## src/rtl/mem_pkg.sv

```systemverilog
// Shared encodings for the data-memory access unit: access sizes, FSM states
// and the request legality check.
package mem_pkg;

  localparam logic [1:0] SZ_BYTE = 2'b00;
  localparam logic [1:0] SZ_HALF = 2'b01;
  localparam logic [1:0] SZ_WORD = 2'b10;
  localparam logic [1:0] SZ_ILL  = 2'b11;

  typedef enum logic [2:0] {
    ST_IDLE,
    ST_RD,
    ST_EXT,
    ST_MERGE,
    ST_WR,
    ST_ERR
  } state_e;

  // Illegal size, misaligned half/word, or beyond the end of data memory.
  function automatic logic req_is_err(input logic [1:0]  size,
                                      input logic [31:0] addr,
                                      input logic [31:0] limit);
    return (size == SZ_ILL) ||
           ((size == SZ_HALF) && addr[0]) ||
           ((size == SZ_WORD) && (addr[1:0] != 2'b00)) ||
           (addr >= limit);
  endfunction

endpackage

```

## src/rtl/mem_align.sv

```systemverilog
// Combinational lane logic: pick and extend a byte/half out of a memory word
// for loads, and splice store data into a memory word for sub-word stores.
module mem_align
  import mem_pkg::*;
(
  input  logic [1:0]  i_size,
  input  logic        i_signed,
  input  logic [1:0]  i_lane,
  input  logic [31:0] i_word,
  input  logic [15:0] i_wdata,
  output logic [31:0] o_load,
  output logic [31:0] o_merge
);

  logic [7:0]  w_byte;
  logic [15:0] w_half;

  always_comb begin
    w_byte  = i_word[{i_lane, 3'b000} +: 8];
    w_half  = i_lane[1] ? i_word[31:16] : i_word[15:0];
    o_load  = i_word;
    o_merge = i_word;
    case (i_size)
      SZ_BYTE: begin
        o_load = {{24{i_signed & w_byte[7]}}, w_byte};
        o_merge[{i_lane, 3'b000} +: 8] = i_wdata[7:0];
      end
      SZ_HALF: begin
        o_load = {{16{i_signed & w_half[15]}}, w_half};
        if (i_lane[1]) o_merge[31:16] = i_wdata;
        else           o_merge[15:0]  = i_wdata;
      end
      default: ;
    endcase
  end

endmodule

```

## src/rtl/mem_access_unit.sv

```systemverilog
// Single-outstanding load/store unit in front of a word-wide data memory.
// Sub-word stores are done as read-modify-write; illegal requests never touch memory.
module mem_access_unit
  import mem_pkg::*;
#(
  parameter int DM_WORDS = 128
) (
  input  logic        clk,
  input  logic        rst,
  input  logic        req_valid,
  output logic        req_ready,
  input  logic        req_write,
  input  logic [1:0]  req_size,
  input  logic        req_signed,
  input  logic [31:0] req_addr,
  input  logic [31:0] req_wdata,
  output logic        rsp_valid,
  output logic        rsp_err,
  output logic [31:0] rsp_rdata,
  output logic        dm_read,
  output logic        dm_write,
  output logic [31:0] dm_addr,
  output logic [31:0] dm_wdata,
  input  logic [31:0] dm_rdata
);

  localparam logic [31:0] ADDR_LIMIT = 32'(4 * DM_WORDS);

  state_e      r_state, w_next;
  logic        r_write, r_signed;
  logic [1:0]  r_size;
  logic [31:0] r_addr, r_wdata;
  logic        r_rsp_valid, r_rsp_err;
  logic [31:0] r_rsp_rdata;
  logic        w_accept, w_err;
  logic [31:0] w_load, w_merge;

  assign req_ready = (r_state == ST_IDLE) && !rst;
  assign w_accept  = req_valid && req_ready;
  assign w_err     = req_is_err(req_size, req_addr, ADDR_LIMIT);

  always_comb begin
    w_next = r_state;
    case (r_state)
      ST_IDLE: begin
        if (w_accept) begin
          if (w_err)                                 w_next = ST_ERR;
          else if (req_write && req_size == SZ_WORD) w_next = ST_WR;
          else                                       w_next = ST_RD;
        end
      end
      ST_RD:   w_next = r_write ? ST_MERGE : ST_EXT;
      default: w_next = ST_IDLE;
    endcase
  end

  always_ff @(posedge clk) begin
    if (rst) r_state <= ST_IDLE;
    else     r_state <= w_next;
  end

  always_ff @(posedge clk) begin
    if (rst) begin
      r_write  <= 1'b0;
      r_signed <= 1'b0;
      r_size   <= SZ_BYTE;
      r_addr   <= '0;
      r_wdata  <= '0;
    end else if (w_accept) begin
      r_write  <= req_write;
      r_signed <= req_signed;
      r_size   <= req_size;
      r_addr   <= req_addr;
      r_wdata  <= req_wdata;
    end
  end

  // Every terminal state reports in the cycle after it; only loads carry data.
  always_ff @(posedge clk) begin
    if (rst) begin
      r_rsp_valid <= 1'b0;
      r_rsp_err   <= 1'b0;
      r_rsp_rdata <= '0;
    end else begin
      r_rsp_valid <= (r_state == ST_EXT) || (r_state == ST_MERGE) ||
                     (r_state == ST_WR)  || (r_state == ST_ERR);
      r_rsp_err   <= (r_state == ST_ERR);
      r_rsp_rdata <= (r_state == ST_EXT) ? w_load : '0;
    end
  end

  mem_align u_align (
    .i_size   (r_size),
    .i_signed (r_signed),
    .i_lane   (r_addr[1:0]),
    .i_word   (dm_rdata),
    .i_wdata  (r_wdata[15:0]),
    .o_load   (w_load),
    .o_merge  (w_merge)
  );

  // Strobes are masked by rst so a reset mid-transaction cannot commit a write.
  assign dm_read  = !rst && (r_state == ST_RD);
  assign dm_write = !rst && ((r_state == ST_MERGE) || (r_state == ST_WR));
  assign dm_addr  = {r_addr[31:2], 2'b00};
  assign dm_wdata = (r_state == ST_WR)    ? r_wdata :
                    (r_state == ST_MERGE) ? w_merge : '0;

  assign rsp_valid = r_rsp_valid;
  assign rsp_err   = r_rsp_err;
  assign rsp_rdata = r_rsp_rdata;

endmodule

```

## config.mk

```make
export PLATFORM = asap7
export DESIGN_NAME = mem_access_unit
export DESIGN_NICKNAME = d
export VERILOG_FILES = /design/src/rtl/mem_pkg.sv /design/src/rtl/mem_align.sv /design/src/rtl/mem_access_unit.sv
export SDC_FILE = /design/constraint.sdc
export NUM_CORES = 1
export LEC_CHECK = 0
export ABC_CLOCK_PERIOD_IN_PS = 557
export BUFFER_PORTS_ARGS = -buffer_cell BUFx2_ASAP7_75t_R
export CAP_MARGIN = 20
export CORE_MARGIN = 2
export CORE_UTILIZATION = 58
export CORNER = TC
export CTS_CLUSTER_SIZE = 24
export DETAILED_ROUTE_END_ITERATION = 8
export PLACE_DENSITY = 0.88
export SYNTH_ARGS = -nofsm -noshare
export SYNTH_HDL_FRONTEND = slang
export SYNTH_HIERARCHICAL = 1
export SYNTH_MINIMUM_KEEP_SIZE = 0
export SYNTH_SLANG_ARGS = --single-unit
```

## constraint.sdc

```tcl
# times in ps, capacitances in fF
create_clock -name clk -period 557 [get_ports clk]
set_clock_uncertainty 5 [all_clocks]
set_input_delay 27.85 -clock clk [delete_from_list [all_inputs] [get_ports clk]]
set_output_delay 27.85 -clock clk [all_outputs]
set_load 2 [all_outputs]
```

## asap7_excerpts/config.mk

```make
# Some lines of asap7/config.mk
# The design's config.mk overrides what is set with ?=.
export DONT_USE_CELLS          = *x1p*_ASAP7* *xp*_ASAP7*
export DONT_USE_CELLS          += SDF* ICG*
export IO_PLACER_H             ?= M4
export IO_PLACER_V             ?= M5
export PLACE_DENSITY ?= 0.60
export MIN_ROUTING_LAYER       ?= M2
export MIN_CLK_ROUTING_LAYER   ?= M4
export MAX_ROUTING_LAYER       ?= M7
```

## asap7_excerpts/tech.lef

```lef
# Some lines of asap7/lef/asap7_tech_1x_201209.lef
LAYER M1
  TYPE ROUTING ;
  DIRECTION VERTICAL ;
  PITCH 0.036 ;
  WIDTH 0.018 ;
END M1
LAYER M2
  TYPE ROUTING ;
  DIRECTION HORIZONTAL ;
  WIDTH 0.018 ;
  PITCH 0.045 0.036 ;
END M2
LAYER M3
  TYPE ROUTING ;
  DIRECTION VERTICAL ;
  PITCH 0.036 ;
  WIDTH 0.018 ;
END M3
LAYER M4
  TYPE ROUTING ;
  DIRECTION HORIZONTAL ;
  PITCH 0.048 ;
  WIDTH 0.024 ;
END M4
LAYER M5
  TYPE ROUTING ;
  DIRECTION VERTICAL ;
  PITCH 0.048 ;
  WIDTH 0.024 ;
END M5
LAYER M6
  TYPE ROUTING ;
  DIRECTION HORIZONTAL ;
  PITCH 0.064 ;
  WIDTH 0.032 ;
END M6
LAYER M7
  TYPE ROUTING ;
  DIRECTION VERTICAL ;
  PITCH 0.064 ;
  WIDTH 0.032 ;
  TYPE ROUTING ;
  DIRECTION VERTICAL ;
END M7
# Some lines of asap7/lef/asap7sc7p5t_28_R_1x_220121a.lef
SITE asap7sc7p5t
  CLASS CORE ;
  SIZE 0.054 BY 0.270 ;
END asap7sc7p5t
```

## asap7_excerpts/setRC.tcl

```tcl
# Some lines of asap7/setRC.tcl
# Resistance in kohm and capacitance in fF, per um of wire. Final timing uses extracted values instead.
set_layer_rc -layer M2 -resistance 4.62311E-02 -capacitance 1.84542E-01
set_layer_rc -layer M3 -resistance 3.63251E-02 -capacitance 1.53955E-01
set_layer_rc -layer M4 -resistance 2.03083E-02 -capacitance 1.89434E-01
set_layer_rc -layer M5 -resistance 1.93005E-02 -capacitance 1.71593E-01
set_layer_rc -layer M6 -resistance 1.18619E-02 -capacitance 1.76146E-01
set_layer_rc -layer M7 -resistance 1.25311E-02 -capacitance 1.47030E-01
set_wire_rc -signal -resistance 3.23151E-02 -capacitance 1.73323E-01
set_wire_rc -clock -resistance 5.13971E-02 -capacitance 1.44549E-01
```

## asap7_excerpts/cells.lib

```liberty
/* Excerpt of the cell library that the flow read, with its values unchanged. Cells: for some kinds
   of gate, the type with the most total area after synthesis of the first run. Some cells of the
   worst setup path after synthesis of the first run are included. Delay tables are given for some
   arcs of that path. Where several tables fit an arc's edges, the slowest sets its delay; tables
   that set no delay on this path are left out. The other tables are samples, cut to their first
   index points. Units and nominal conditions, the same in each file, are given once. Other cells,
   attributes and tables are omitted. */
/* asap7/lib/NLDM/asap7sc7p5t_AO_RVT_TT_nldm_211120.lib.gz */
library (asap7sc7p5t_AO_RVT_TT_nldm_211120) {
  delay_model : table_lookup;
  capacitive_load_unit (1,ff);
  leakage_power_unit : "1pW";
  time_unit : "1ps";
  voltage_unit : "1V";
  input_threshold_pct_fall : 50;
  input_threshold_pct_rise : 50;
  nom_temperature : 25;
  nom_voltage : 0.7;
  output_threshold_pct_fall : 50;
  output_threshold_pct_rise : 50;
  slew_lower_threshold_pct_fall : 10;
  slew_lower_threshold_pct_rise : 10;
  slew_upper_threshold_pct_fall : 90;
  slew_upper_threshold_pct_rise : 90;
  operating_conditions (PVT_0P7V_25C) {
    process : 1;
    temperature : 25;
    voltage : 0.7;
  }
  lu_table_template (delay_template_7x7_x1) {
    variable_1 : input_net_transition;
    variable_2 : total_output_net_capacitance;
  }
  cell (AO21x1_ASAP7_75t_R) {
    area : 0.08748;
    pin (Y) {
      direction : output;
      function : "(A1 * A2) + (B)";
      max_capacitance : 46.08;
      timing () {
        related_pin : "B";
        timing_sense : positive_unate;
        timing_type : combinational;
        when : "(!A1 * A2)";
        cell_fall (delay_template_7x7_x1) {
          index_1 ("5, 10, 20, 40, 80, 160, 320");
          index_2 ("0.72, 1.44, 2.88, 5.76, 11.52, 23.04, 46.08");
          values ( \
            "20.81, 23.8612, 29.1279, 38.7999, 57.5879, 94.9455, 169.559", \
            "22.0584, 25.1099, 30.3734, 40.0511, 58.8442, 96.2096, 170.819", \
            "24.6174, 27.6486, 32.9208, 42.6057, 61.4042, 98.7667, 173.379", \
            "28.9417, 32.0751, 37.433, 47.1668, 65.987, 103.329, 177.942", \
            "35.149, 38.4277, 43.9538, 53.8348, 72.8262, 110.203, 184.794", \
            "44.1108, 47.6239, 53.3742, 63.4855, 82.4563, 120.003, 194.66", \
            "57.3373, 61.3034, 67.5283, 77.9373, 96.9572, 134.506, 209.271" \
          );
        }
      }
    }
    pin (A1) {
      direction : input;
      capacitance : 0.556025;
    }
    pin (A2) {
      direction : input;
      capacitance : 0.57002;
    }
    pin (B) {
      direction : input;
      capacitance : 0.570737;
    }
  }
  cell (AO22x1_ASAP7_75t_R) {
    area : 0.13122;
    leakage_power () {
      value : 109.675;
    }
    pin (Y) {
      direction : output;
      function : "(A1 * A2) + (B1 * B2)";
      max_capacitance : 46.08;
    }
    pin (A1) {
      direction : input;
      capacitance : 0.373286;
    }
    pin (A2) {
      direction : input;
      capacitance : 0.408576;
    }
    pin (B1) {
      direction : input;
      capacitance : 0.396932;
    }
    pin (B2) {
      direction : input;
      capacitance : 0.423442;
    }
  }
}
/* asap7/lib/NLDM/asap7sc7p5t_INVBUF_RVT_TT_nldm_220122.lib.gz */
library (asap7sc7p5t_INVBUF_RVT_TT_nldm_211120) {
  cell (BUFx2_ASAP7_75t_R) {
    area : 0.0729;
    leakage_power () {
      value : 136.426;
    }
    pin (Y) {
      direction : output;
      function : "A";
      max_capacitance : 92.16;
    }
    pin (A) {
      direction : input;
      capacitance : 0.534279;
    }
  }
}
/* asap7/lib/NLDM/asap7sc7p5t_OA_RVT_TT_nldm_211120.lib.gz */
library (asap7sc7p5t_OA_RVT_TT_nldm_211120) {
  power_lut_template (power_template_7x7_x1) {
    variable_1 : input_transition_time;
    variable_2 : total_output_net_capacitance;
  }
  cell (OA211x2_ASAP7_75t_R) {
    area : 0.11664;
    leakage_power () {
      value : 158.446;
    }
    pin (Y) {
      direction : output;
      function : "(A1 * B * C) + (A2 * B * C)";
      max_capacitance : 92.16;
      internal_power () {
        related_pin : "C";
        when : "(!A1 * A2 * B)";
        rise_power (power_template_7x7_x1) {
          index_1 ("5, 10, 20");
          index_2 ("1.44, 2.88");
          values ( \
            "0.182451, 0.188444", \
            "0.18054, 0.186668", \
            "0.179179, 0.184837" \
          );
        }
      }
    }
    pin (A1) {
      direction : input;
      capacitance : 0.488092;
    }
    pin (A2) {
      direction : input;
      capacitance : 0.516908;
    }
    pin (B) {
      direction : input;
      capacitance : 0.393812;
    }
    pin (C) {
      direction : input;
      capacitance : 0.404454;
    }
  }
}
/* asap7/lib/NLDM/asap7sc7p5t_SEQ_RVT_TT_nldm_220123.lib */
library (asap7sc7p5t_SEQ_RVT_TT_nldm_220123) {
  lu_table_template (delay_template_7x7) {
    variable_1 : input_net_transition;
    variable_2 : total_output_net_capacitance;
  }
  power_lut_template (passive_power_template_7x1) {
    variable_1 : input_transition_time;
  }
  cell (DFFHQNx1_ASAP7_75t_R) {
    area : 0.2916;
    leakage_power () {
      value : 229.737;
    }
    pin (QN) {
      direction : output;
      function : "IQN";
      max_capacitance : 46.08;
      timing () {
        related_pin : "CLK";
        timing_sense : non_unate;
        timing_type : rising_edge;
        cell_fall (delay_template_7x7) {
          index_1 ("5, 10, 20, 40, 80, 160, 320");
          index_2 ("0.72, 1.44, 2.88, 5.76, 11.52, 23.04, 46.08");
          values ( \
            "45.3965, 50.6291, 58.9449, 71.3712, 92.0028, 130.155, 205.035", \
            "47.1353, 52.3665, 60.6831, 73.1098, 93.7363, 131.906, 206.78", \
            "50.4067, 55.6394, 63.9543, 76.3841, 97.0178, 135.181, 210.049", \
            "56.0443, 61.2689, 69.5821, 82.014, 102.663, 140.816, 215.688", \
            "63.7522, 69.0054, 77.3232, 89.7627, 110.403, 148.556, 223.446", \
            "74.2208, 79.4393, 87.7537, 100.194, 120.85, 159.017, 233.905", \
            "88.24, 93.4425, 101.744, 114.199, 134.848, 173.039, 247.907" \
          );
        }
      }
    }
    pin (CLK) {
      direction : input;
      capacitance : 0.474736;
      internal_power () {
        when : "(!D * !QN)";
        fall_power (passive_power_template_7x1) {
          index_1 ("5, 10");
          values ( \
            "0.573837, 0.570405" \
          );
        }
      }
    }
    pin (D) {
      direction : input;
      capacitance : 0.558822;
    }
    ff (IQN,IQNN) {
      clocked_on : "CLK";
      next_state : "!D";
    }
  }
}
/* asap7/lib/NLDM/asap7sc7p5t_SIMPLE_RVT_TT_nldm_211120.lib.gz */
library (asap7sc7p5t_SIMPLE_RVT_TT_nldm_211120) {
  cell (OR2x2_ASAP7_75t_R) {
    area : 0.08748;
    leakage_power () {
      value : 150.186;
    }
    pin (Y) {
      direction : output;
      function : "(A) + (B)";
      max_capacitance : 92.16;
    }
    pin (A) {
      direction : input;
      capacitance : 0.506717;
    }
    pin (B) {
      direction : input;
      capacitance : 0.520764;
    }
  }
}
```

## Word-level counts from Yosys, hierarchy flattened

Cells that the tools add are included.
Widths: inputs -> output; s select.

- Add/sub/neg operators: 1
- Magnitude comparators: 1
- Equality and inequality tests: 10
- Shifts and indexed selects: 3
- Multiplexer cells: 13
- Bitwise operators: 3
- Reduce and logical (&&, ||, !) cells: 19

Operators with widths:

| operator | number |
|---|---|
| $pmux 32 s2 | 2 |
| $mux 32 | 2 |
| $mux 16 | 3 |
| $bwmux 32 | 1 |
| $ge 32x10->1 const B | 1 |
| $shift 8x7->32 const A | 1 |
| $shiftx 32x6->8 | 1 |
| $shiftx 8x7->32 | 1 |
| $mux 3 | 3 |
| $logic_and 1x1->1 | 7 |
| $logic_or 1x1->1 | 7 |
| $neg 5->7 | 1 |
| $eq 3x2->1 const B | 2 |
| $eq 3x3->1 const B | 2 |
| $pmux 3 s2 | 1 |
| $eq 2x1->1 const B | 2 |
| $eq 2x2->1 const B | 2 |
| $eq 3x1->1 const B | 1 |
| $logic_not 3->1 | 1 |
| $and 1x1->1 | 2 |
| $logic_not 2->1 | 1 |
| $ne 2x2->1 const B | 1 |
| $reduce_bool 2->1 | 1 |
| $reduce_or 2->1 | 1 |
| other kinds (3) | 3 |

- Flip-flop bits (word level): 105
- Input port bits: 103
- Output and inout port bits: 101
- Logic and storage cells: 59

## Longest topological paths before layout

Gate-level depths: netlist of the first run.

- Depth in word-level cells: 8
- Gate-level depth with buffers: 8
- Depth with buffers taken out: 6

## Cells and area by module

The synthesis of the first run kept the hierarchy.

By module, submodules not included:

| module | instances | cells an instance | area an instance (µm²) | sequential area each (µm²) |
|---|---|---|---|---|
| mem_access_unit | 1 | 505 | 64.254 | 30.618 |
| mem_align | 1 | 253 | 25.428 | 0.000 |

## Worst setup path before layout of the first run

Ideal clock, no wire load.

- Path type: reg-to-output
- From: register r_addr[1]
- To: output port dm_wdata[7]
- Arrival: 246.4 ps
- Data required time: 524.2 ps
- Slack: 277.8 ps
- Cell stages (with the launch flop): 8
- Path buffers: 1
- Cell sequence: DFFHQNx1 -> INVx1 -> BUFx3 -> NOR2x1 -> OA21x2 -> AND2x2 -> AO21x1 -> AO22x1

- Cells in the longest elaborated chain, start to end: 6
- Elaborated cells on any way between the ends: 8
- Those cells by class: add/sub (1); shift (2); mux (5)

Ends and longest elaborated chain:

| item | RTL line | text |
|---|---|---|
| start: declaration | mem_access_unit.sv:32 | `logic [31:0] r_addr, r_wdata;` |
| start signal: assignment | mem_access_unit.sv:73 | `r_addr <= req_addr;` |
| $neg 5->7 | mem_align.sv:26 | `o_merge[{i_lane, 3'b000} +: 8] = i_wdata[7:0];` |
| $shiftx 8x7->32 or $shift 8x7->32 (tied branches) | mem_align.sv:26 |  |
| $bwmux 32 | mem_align.sv:26 |  |
| $pmux 32 s2 (*) | mem_align.sv:23 | `case (i_size)` |
| via w_merge[7] | mem_access_unit.sv:36 | `logic [31:0] w_load, w_merge;` |
| $mux 32 (*) | mem_access_unit.sv:107 | `(r_state == ST_MERGE) ? w_merge : '0;` |
| $mux 32 (*) | mem_access_unit.sv:106 | `assign dm_wdata = (r_state == ST_WR) ? r_wdata :` |
| end: declaration | mem_access_unit.sv:23 | `output logic [31:0] dm_wdata,` |

Mark *: on every way through the listed nets, which the timed path passes. The rest lies on a longest branch.

## Worst setup path after layout of the first run

- From: register r_size[1]
- To: output port dm_wdata[6]

- Cells in the longest elaborated chain, start to end: 4
- Elaborated cells on any way between the ends: 5
- Those cells by class: eq/ne (1); mux (3); reduce/logical (1)

Ends and longest elaborated chain:

| item | RTL line | text |
|---|---|---|
| start: declaration | mem_access_unit.sv:31 | `logic [1:0] r_size;` |
| start signal: assignment | mem_access_unit.sv:72 | `r_size <= req_size;` |
| $eq 2x1->1 or $logic_not 2->1 (tied branches) | mem_align.sv:23 |  |
| $pmux 32 s2 (*) | mem_align.sv:23 |  |
| via w_merge[6] | mem_access_unit.sv:36 |  |
| $mux 32 (*) | mem_access_unit.sv:107 |  |
| $mux 32 (*) | mem_access_unit.sv:106 |  |

Marks and branches as above.

## Use of the excerpt's cells after synthesis of the first run

Cells by type:

| cell type | number | area (µm²) |
|---|---|---|
| DFFHQNx1 | 105 | 30.618 |
| OA211x2 | 99 | 11.547 |
| AO22x1 | 52 | 6.823 |
| OR2x2 | 68 | 5.949 |
| BUFx2 | 81 | 5.905 |
| AO21x1 | 39 | 3.412 |
| other types (25) | 314 | 25.428 |
| all cells | 758 | 89.682 |

## Worst setup path after synthesis of the first run, arc by arc

Ideal clock, no wire load.

- Path type: reg-to-output
- Clock arrival at the launching flip-flop: 0.0 ps

Arc by arc:

| cell type | pins | edges | slew at the input (ps) | output load (fF) | cell delay (ps) | arrival at the output (ps) |
|---|---|---|---|---|---|---|
| DFFHQNx1 | CLK -> QN | rise -> fall | 0.0 | 0.62 | 42.9 | 42.9 |
| INVx1 | A -> Y | fall -> rise | 17.9 | 4.81 | 27.9 | 70.9 |
| BUFx3 | A -> Y | rise -> rise | 44.9 | 8.56 | 37.1 | 107.9 |
| NOR2x1 | B -> Y | rise -> fall | 29.7 | 5.24 | 31.0 | 138.9 |
| OA21x2 | B -> Y | fall -> fall | 40.9 | 4.21 | 34.1 | 173.0 |
| AND2x2 | B -> Y | fall -> fall | 20.6 | 0.57 | 22.7 | 195.7 |
| AO21x1 | B -> Y | fall -> fall | 7.4 | 0.42 | 20.1 | 215.8 |
| AO22x1 | B2 -> Y | fall -> fall | 8.9 | 2.00 | 30.5 | 246.4 |

- Arrival: 246.4 ps
- Data required time: 524.2 ps
- Slack: 277.8 ps

==> flow_summary.json, run 1 <==
{
  "multiInputGateArea_um2": 46.3,
  "numCtsBuffers": 9,
  "ant_nets": 0,
  "via_per_inst": 7.49,
  "cp-start-kind": "register",
  "fillers": 808,
  "seqCellArea_um2": 30.6,
  "yosysTopAreaCellShare": 0.341,
  "grt_pass1_wl_um": 3520,
  "m2_usage": 0.224,
  "antenna_cells": 0,
  "postLayoutCellArea_um2": 103,
  "route.m4.wl_um": 355,
  "die-area_um2": 270,
  "run_status": "completed",
  "htree_num_levels": 3,
  "r2r-start": "r_size[0]",
  "fmax_mhz": 2160,
  "hold_viol_final": 0,
  "post_cts_resized": 0,
  "critical_path_class": "register to output pin",
  "drv_cap": 0,
  "worstSetupEndpointType": "output pin",
  "areaGrowthSynthToFinish_pct": 15.1,
  "cts_root_buf": "BUFx4",
  "hpwl_um": 1820,
  "drc_errors": 0,
  "syn_area_per_cell_um2": 0.118,
  "grt_pass1_vias": 6387,
  "period_needed_ps": 464,
  "io_pins": 204,
  "yosys.area.top_type": "DFFHQNx1",
  "m2Wirelength_um": 815,
  "hp-start": "dm_rdata[22]",
  "rsz0062_at_grt": "no",
  "cp_data_arrival_time_ps": 431,
  "portBuffers": 201,
  "drt-total-wl_um": 2390,
  "coreArea_um2": 150,
  "cts_tree": "done",
  "grt_use_m4": 0.0460,
  "yosys_warnings": 33,
  "die_h_um": 16.4,
  "drive_gt1_frac": 0.531,
  "power.density_nw_per_um2": 5020,
  "dpl_cell_area_um2": 100,
  "fin_nets": 999,
  "ys_top_cells_by_count": "INVx1, DFFHQNx1, OA211x2",
  "maxSlewViolCount": 0,
  "synth_area_um2": 89.7,
  "leakage_nw": 97.7,
  "critical_path_required_ps": 524,
  "critical_path.max_fanout": 35,
  "first_iter_violations": 313,
  "ctsHoldBuffers": 7,
  "timing.slew.headroom": 0.262,
  "fp-row-count": 45,
  "cts_setup_buffers": 0,
  "synth_cells": 758,
  "async_flop_share": 0,
  "startpoint": "r_size[1]",
  "routabilityCongestion": 0.596,
  "synth_ff_type": "DFFHQNx1",
  "grt_usage": 0.103,
  "synth_seq_cells": 105,
  "synthTopCellsByArea": "DFFHQNx1, OA211x2, AO22x1, OR2x2, BUFx2",
  "peakVddDrop_mv": 1.63,
  "die_w_um": 16.4,
  "finalCritPeriodShare": 0.833,
  "num_vias": 7410,
  "setup_viol": 0,
  "yosysMostFrequentCell": "INVx1",
  "worst_pin_slew_ps": 236,
  "initial_core_util": 0.597,
  "grtUsagem3": 0.183,
  "clk_pin_slew_ps": 30,
  "grt_overflow_total": 0,
  "cts_sinks": 105,
  "wl_per_cell_um": 2.42,
  "synthDistinctLibCells": 31,
  "clk_latency_ps": 67,
  "wl_m3_um": 1020,
  "dr.pass1.iters": 4,
  "hold_path.class": "input port to register",
  "fin_setup_tns_ps": 0,
  "grt_max_degree": 72,
  "ys_seq_area_frac": 0.341,
  "grt_most_used_layer": "M2",
  "cts_buffer_depth": 2
}
[area by class of cell]
class / instances / area share
Tie cell: 2 / 0.000847
Timing Repair Buffer: 217 / 0.155
Sequential cell: 105 / 0.297
Multi-Input combinational cell: 437 / 0.449
Inverter: 124 / 0.0530
Clock buffer: 11 / 0.0151
Tap cell: 90 / 0.0254
Clock inverter: 3 / 0.00565
[cell usage in the layout, fill, tap and decap left out, drive strengths merged, types with 10 or more instances in the layout]
cell type | synthesis | final
AO21 | 39 | 39
OR3 | 15 | 15
OR2 | 68 | 68
AO22 | 52 | 52
AO221 | 31 | 31
INV | 124 | 126
DFFHQN | 105 | 105
OA211 | 99 | 99
AND3 | 15 | 15
NAND2 | 20 | 20
OAI21 | 10 | 10
AND2 | 63 | 63
BUF | 91 | 228
[flip-flops by register name, indices dropped and copies added, names as in the netlist]
| signal | flops |
|---|---|
| r_size | 2 |
| r_state | 3 |
| r_signed | 1 |
| r_addr | 32 |
| r_write | 1 |
| rsp_err | 1 |
| rsp_valid | 1 |
| rsp_rdata | 32 |
| r_wdata | 32 |
[cell families (layout without fill, tap and decap cells)]
kind of cell,Yosys count,count (layout),synth area share
simple gates,193,193,0.192
buf+inv,215,355,0.141
xor+xnor,1,1,0.00179
other cells,1,2,0.000488
compound gates,243,243,0.324
flops,105,105,0.341
[metrics by stage]
| stage | hold WS [ps] | std cells | util | setup WS (ps) | total power (W) |
|---|---|---|---|---|---|
| final | 3.37 | 989 | 0.687 | 93.0 | 0.000518 |
| after global placement | 55.6 | 965 | 0.668 | 181 | 0.000388 |
| after detailed placement | 55.4 | 965 | 0.668 | 180 | 0.000389 |
| after floorplan | 31.4 | 759 | - | 278 | 0.000363 |
| after CTS | 0.176 | 986 | 0.686 | 99.5 | 0.000517 |
| after global routing | 0.0489 | 989 | 0.687 | 79.6 | 0.000531 |
[where the power goes]
group          total, W  internal, W  switching, W  leakage (nW)
sequential     0.000243     0.000239    0.00000423          23.3
clock          0.000136    0.0000590     0.0000772          2.58
combinational  0.000139    0.0000688     0.0000699          71.8
total          0.000518     0.000367      0.000151          97.7
[per-layer routing]
layer / vias to the layer above / part of all wire
M1: 2847 / -
M2: 3732 / 0.34
M3: 676 / 0.43
M4: 145 / 0.15
M5: 5 / 0.081
M6: 5 / 0.00084
M7: - / 0.0013
[worst max-delay path, stage by stage (launching register included)]
cell and delay, ps:
DFFHQNx1 52, INVx1 46, BUFx3 63, NOR2x1 57
OA21x2 45, AND2x2 26, AO21x1 21, AO22x1 25
BUFx2 23
[worst paths after layout]
path                                       to  slack (ps)  depth (start not counted)
worst min register to register     r_addr[14]          70                          2
worst max register to register  rsp_rdata[13]         185                          6
worst max-delay path              dm_wdata[6]          93                          8
worst min-delay path            rsp_rdata[22]           3                          3
(Power assumes the default switching activity.)
==> run 2: changes to the inputs <==
--- a/config.mk
+++ b/config.mk
@@ -5,15 +5,15 @@
 export SDC_FILE = /design/constraint.sdc
 export NUM_CORES = 1
 export LEC_CHECK = 0
-export ABC_CLOCK_PERIOD_IN_PS = 557
+export ABC_CLOCK_PERIOD_IN_PS = 480
 export BUFFER_PORTS_ARGS = -buffer_cell BUFx2_ASAP7_75t_R
 export CAP_MARGIN = 20
 export CORE_MARGIN = 2
-export CORE_UTILIZATION = 58
+export CORE_UTILIZATION = 54
 export CORNER = TC
 export CTS_CLUSTER_SIZE = 24
 export DETAILED_ROUTE_END_ITERATION = 8
-export PLACE_DENSITY = 0.88
+export PLACE_DENSITY = 0.83
 export SYNTH_ARGS = -nofsm -noshare
 export SYNTH_HDL_FRONTEND = slang
 export SYNTH_HIERARCHICAL = 1
==> constraint.sdc (replaced) <==
# times in ps, capacitances in fF
create_clock -name clk -period 480 [get_ports clk]
set_clock_uncertainty 5 [all_clocks]
set_input_delay 24 -clock clk [delete_from_list [all_inputs] [get_ports clk]]
set_output_delay 24 -clock clk [all_outputs]
set_load 2 [all_outputs]
==> run 2 against run 1 <==
Net effect: first-iteration DRC count rose by 22%; cell count rose by 8.7%; die area increased by 5.6%; count of clock-buffer cells in the layout decreased by 2; total power is 15% higher; global-route usage decreased by 0.084 points; register-to-register slack got worse by 120 ps; worst setup slack got worse by 84 ps; critical path type unchanged; highest routed layer is now M5.
==> flow_summary.json, run 2 (same netlist as run 1, synthesis figures left out) <==
{
  "cp_data_arrival_time_ps": 442,
  "cp_top_family": "compound AO/OA/AOI/OAI gates",
  "grt_pass1_wl_um": 3730,
  "portBuffers": 201,
  "fmax_mhz": 2120,
  "hp-start": "req_wdata[31]",
  "hpwl_um": 1830,
  "critical_path_required_ps": 451,
  "via_per_inst": 7.39,
  "whs_ps": 3.18,
  "rsz0062_at_grt": "no",
  "finalCritPeriodShare": 0.981,
  "cp_num_buf_inv": 2,
  "htree_num_levels": 3,
  "m2Wirelength_um": 841,
  "die_w_um": 16.9,
  "areaGrowthSynthToFinish_pct": 21.4,
  "num_vias": 7940,
  "crit_path_cell_trace": "INVx1 > NOR2x2 > OA211x2 > AO221x1 > AO22x1 > BUFx2",
  "drv_cap": 0,
  "ant_nets": 0,
  "grt_overflow_total": 0,
  "clk_pin_slew_ps": 31,
  "p_seq_frac": 0.472,
  "crit_slowest_cell": "NOR2x2",
  "p_switching_w": 0.000188,
  "r2r-start": "r_size[1]",
  "layout_commonest_cell": "BUFx2",
  "drive_gt1_frac": 0.570,
  "timing.slew.headroom": 0.211,
  "run_status": "completed",
  "drc_errors": 0,
  "first_iter_violations": 382,
  "numCtsBuffers": 9,
  "worstSetupEndpointType": "output pin",
  "cts_sinks": 105,
  "drt-total-wl_um": 2530,
  "power.density_nw_per_um2": 5490,
  "p_sw_frac": 0.314,
  "leakage_nw": 103,
  "dr.pass1.iters": 4,
  "grt_pass1_vias": 6795,
  "cp-start-kind": "register",
  "fp-row-count": 47,
  "clk_latency_ps": 68,
  "critical_path_class": "register to output pin",
  "power.share.combinational": 0.290,
  "fin_nets": 1079,
  "wl_per_cell_um": 2.36,
  "startpoint": "r_size[1]",
  "antenna_cells": 0,
  "grt_max_degree": 71,
  "wl_m3_um": 1160,
  "peakVddDrop_mv": 1.83,
  "grt_usage": 0.102,
  "cts_buffer_depth": 2,
  "p_clk_frac": 0.238,
  "worst_pin_slew_ps": 253,
  "cts_tree": "done",
  "io_pins": 204,
  "final_cell_mix": "BUFx2, INVx1, DFFHQNx1",
  "critical_path.max_fanout": 24,
  "period_needed_ps": 471,
  "fin_setup_tns_ps": 0,
  "coreArea_um2": 162,
  "die-area_um2": 285,
  "hold_path.class": "input port to register",
  "post_cts_resized": 0,
  "initial_core_util": 0.552,
  "cp_slowest_stage_delay_ps": 90,
  "intPower_w": 0.000410,
  "maxSlewViolCount": 0,
  "setup_viol": 0,
  "die_h_um": 16.9,
  "hold_viol_final": 0,
  "cts_root_buf": "BUFx4",
  "routabilityCongestion": 0.621,
  "route.m4.wl_um": 354
}
[run 2: cell types whose count changed in the layout (fill, tap and decap cells not counted), sizes merged]
cell  previous run  this run
BUF            228       306
INV            126       130
[run 2: metrics by stage]
stage          instances  utilization  total power [W]  cell area [um^2]  setup WS, ps
2_1_floorplan        759            -         0.000421              89.7           205
3_3_place_gp         969        0.618         0.000451               100          86.7
3_5_place_dp         969        0.618         0.000452               100          85.8
4_1_cts             1044        0.657         0.000592               107          18.3
5_1_grt             1075        0.671         0.000613               109         0.287
6_report            1075        0.671         0.000598               109          9.14
[run 2: power by group through the flow]
stage | combinational [W] | sequential, W | clock (W)
after floorplan | 0.000129 | 0.000293 | 0
after global placement | 0.000157 | 0.000294 | 0
after detailed placement | 0.000158 | 0.000294 | 0
after CTS | 0.000167 | 0.000282 | 0.000144
after global routing | 0.000180 | 0.000283 | 0.000150
final | 0.000173 | 0.000282 | 0.000142
[run 2: area by class of cell]
type	count	area, um^2
tap	94	2.74
multi-input combinational	437	46.3
inverter	124	5.47
clock inverter	7	0.977
fill	831	53.5
timing repair buffer	297	21.7
sequential	105	30.6
tie	2	0.0875
clock buffer	9	0.919
[run 2: worst register-to-register path, stage by stage, from the launching register on]
cell and delay, ps:
DFFHQNx1 53, INVx1 75, NOR2x2 91, AND2x2 61
OA211x2 64, AO221x1 41, AND2x2 21
[run 2: final timing paths]
kind	end	slack, ps	depth (start not counted)
setup reg to reg	rsp_rdata[11]	69	6
hold / removal	r_wdata[31]	3	3
setup / recovery	dm_wdata[9]	9	6
hold reg to reg	rsp_err	68	2
[run 2: timing repair]
| item | 4_1_cts | 5_1_grt |
|---|---|---|
| setup buffers | 0 | 0 |
| hold buffers | 59 | 31 |
| endpoints found under the hold margin | 57 | 31 |
[run 2: per-layer routing]
metal | GRT usage | vias to the layer above | part of all wire
M2 | 0.217 | 4063 | 0.33
M4 | 0.0432 | 155 | 0.14
M7 | 0 | - | 0
M1 | - | 3009 | -
M5 | 0.0423 | 0 | 0.068
M3 | 0.196 | 713 | 0.46
M6 | 0 | 0 | 0
==> run 3: changes to the inputs <==
==> constraint.sdc (replaced) <==
# times in ps, capacitances in fF
create_clock -name clk -period 480 [get_ports clk]
set_clock_uncertainty 5 [all_clocks]
set_input_delay 24 -clock clk [delete_from_list [all_inputs] [get_ports clk]]
set_output_delay 24 -clock clk [all_outputs]
set_load 0.5 [all_outputs]
==> run 3 against run 2 <==
Net effect: worst hold slack about the same; register-to-register slack better by 48 ps; global-route usage up 0.12 points; maximum frequency up 5.0%; total power up 3.0%; worst setup slack better by 23 ps; critical path depth up 1; flip-flop and latch count unchanged; highest routed layer is now M7; clock power up 17%; die area unchanged; via count down 2.6%; sequential power about the same.
==> flow_summary.json, run 3 (same netlist as run 1, synthesis figures left out) <==
{
  "timing.slew.headroom": 0.264,
  "cp-start-kind": "register",
  "period_needed_ps": 448,
  "layout_commonest_cell": "BUFx2",
  "coreArea_um2": 162,
  "pre_cts_ws_ps": 117,
  "cts_buffer_depth": 2,
  "fin_nets": 1080,
  "antenna_cells": 0,
  "critical_path.max_fanout": 33,
  "clk_latency_ps": 70,
  "routabilityCongestion": 0.625,
  "grt_usage": 0.103,
  "whs_ps": 3.17,
  "hpwl_um": 1850,
  "m2Wirelength_um": 862,
  "numCtsBuffers": 9,
  "grt_overflow_total": 0,
  "maxSlewViolCount": 0,
  "cp_num_buf_inv": 3,
  "die_h_um": 16.9,
  "htree_num_levels": 3,
  "grt_pass1_wl_um": 3790,
  "dr.pass1.iters": 4,
  "drive_gt1_frac": 0.570,
  "critical_path_class": "register to output pin",
  "cp_data_arrival_time_ps": 419,
  "cts_sinks": 105,
  "worst_pin_slew_ps": 235,
  "cts_root_buf": "BUFx4",
  "clk_pin_slew_ps": 33,
  "drv_cap": 0,
  "num_vias": 7730,
  "final_cell_mix": "BUFx2, INVx1, DFFHQNx1",
  "fin_ws_ps": 31.7,
  "cp_slowest_stage_delay_ps": 70,
  "leakage_nw": 104,
  "crit_slowest_cell": "INVx2",
  "hold_path.class": "input port to register",
  "drc_errors": 0,
  "areaGrowthSynthToFinish_pct": 22.5,
  "ant_nets": 0,
  "die-area_um2": 285,
  "cts_tree": "done",
  "crit_path_cell_trace": "INVx2 > INVx2 > NAND2x1 > OA211x2 > AO221x1 > AO22x1 > BUFx2",
  "wl_m3_um": 1140,
  "worstSetupEndpointType": "output pin",
  "run_status": "completed",
  "finalCritPeriodShare": 0.934,
  "fp-row-count": 47,
  "crit_path_frequent_cell": "INVx2",
  "drt-total-wl_um": 2510,
  "power.density_nw_per_um2": 5600,
  "grt_max_degree": 72,
  "peakVddDrop_mv": 2.02,
  "wl_per_cell_um": 2.33,
  "fillers": 806,
  "stdcell_count": 1076,
  "setup_viol": 0,
  "die_w_um": 16.9,
  "fmax_mhz": 2230,
  "cp_top_family": "buffers and inverters",
  "hold_viol_final": 0,
  "dpl_cell_area_um2": 101,
  "grt_pass1_vias": 6998,
  "rsz0062_at_grt": "no",
  "io_pins": 204,
  "fin_setup_tns_ps": 0,
  "dp.cells": 970,
  "route.m4.wl_um": 355,
  "postLayoutCellArea_um2": 110,
  "post_cts_resized": 0,
  "via_per_inst": 7.18,
  "first_iter_violations": 408,
  "portBuffers": 201,
  "initial_core_util": 0.552,
  "critical_path_required_ps": 451
}
## run 3: cell count changes in the layout (fill, tap and decap cells not counted), sizes merged
cell     before  now
CKINVDC       1    3
BUF         306  308
INV         130  127
## run 3: final cells by class
cell class	instances	area [um^2]	area share
well taps	94	2.74	0.0249
clock inverters	6	1.33	0.0121
tie cells	2	0.0875	0.000796
repair buffers	298	21.9	0.200
inverters	124	5.47	0.0498
flip-flops and latches	105	30.6	0.279
multi-input cells	437	46.3	0.422
clock buffers	10	1.36	0.0123
## run 3: through the flow
step,utilization,power [W]
floorplan,-,0.000416
global placement,0.620,0.000446
detailed placement,0.620,0.000447
CTS,0.672,0.000613
global route,0.677,0.000632
finish,0.677,0.000616
## run 3: power breakdown
group / total (W) / internal [W] / switching [W]
Sequential: 0.000282 / 0.000277 / 0.00000482
Combinational: 0.000168 / 0.0000882 / 0.0000793
Clock: 0.000166 / 0.0000649 / 0.000101
## run 3: path summary, 6_finish.rpt
path / from / endpoint / slack [ps] / cells after the start
worst max register to register: r_addr[1] / rsp_rdata[16] / 117 / 7
worst max-delay path: r_addr[1] / dm_wdata[9] / 32 / 7
worst min-delay path: req_valid / r_state[0] / 3 / 4
worst min register to register: r_addr[19] / r_addr[19] / 70 / 2
## run 3: timing repair
item                      CTS  global route
hold buffers               80            10
hold endpoints to repair   78            10
setup buffers               0             0
## run 3: worst register-to-register path, delay by kind of cell, from the launching register on
kind / cells / stage delay [ps]
flip-flops: 1 / 57
AND/OR/NAND/NOR: 3 / 106
buffers and inverters: 2 / 125
AO/OA/AOI/OAI: 2 / 57
## run 3: metal layers
metal | GRT usage | vias to the layer above | share of wire
M1 | - | 3011 | -
M2 | 0.220 | 3919 | 0.34
M3 | 0.202 | 662 | 0.46
M4 | 0.0463 | 130 | 0.14
M5 | 0.0320 | 4 | 0.055
M6 | 0.000218 | 4 | 0
M7 | 0.00361 | - | 0.0040
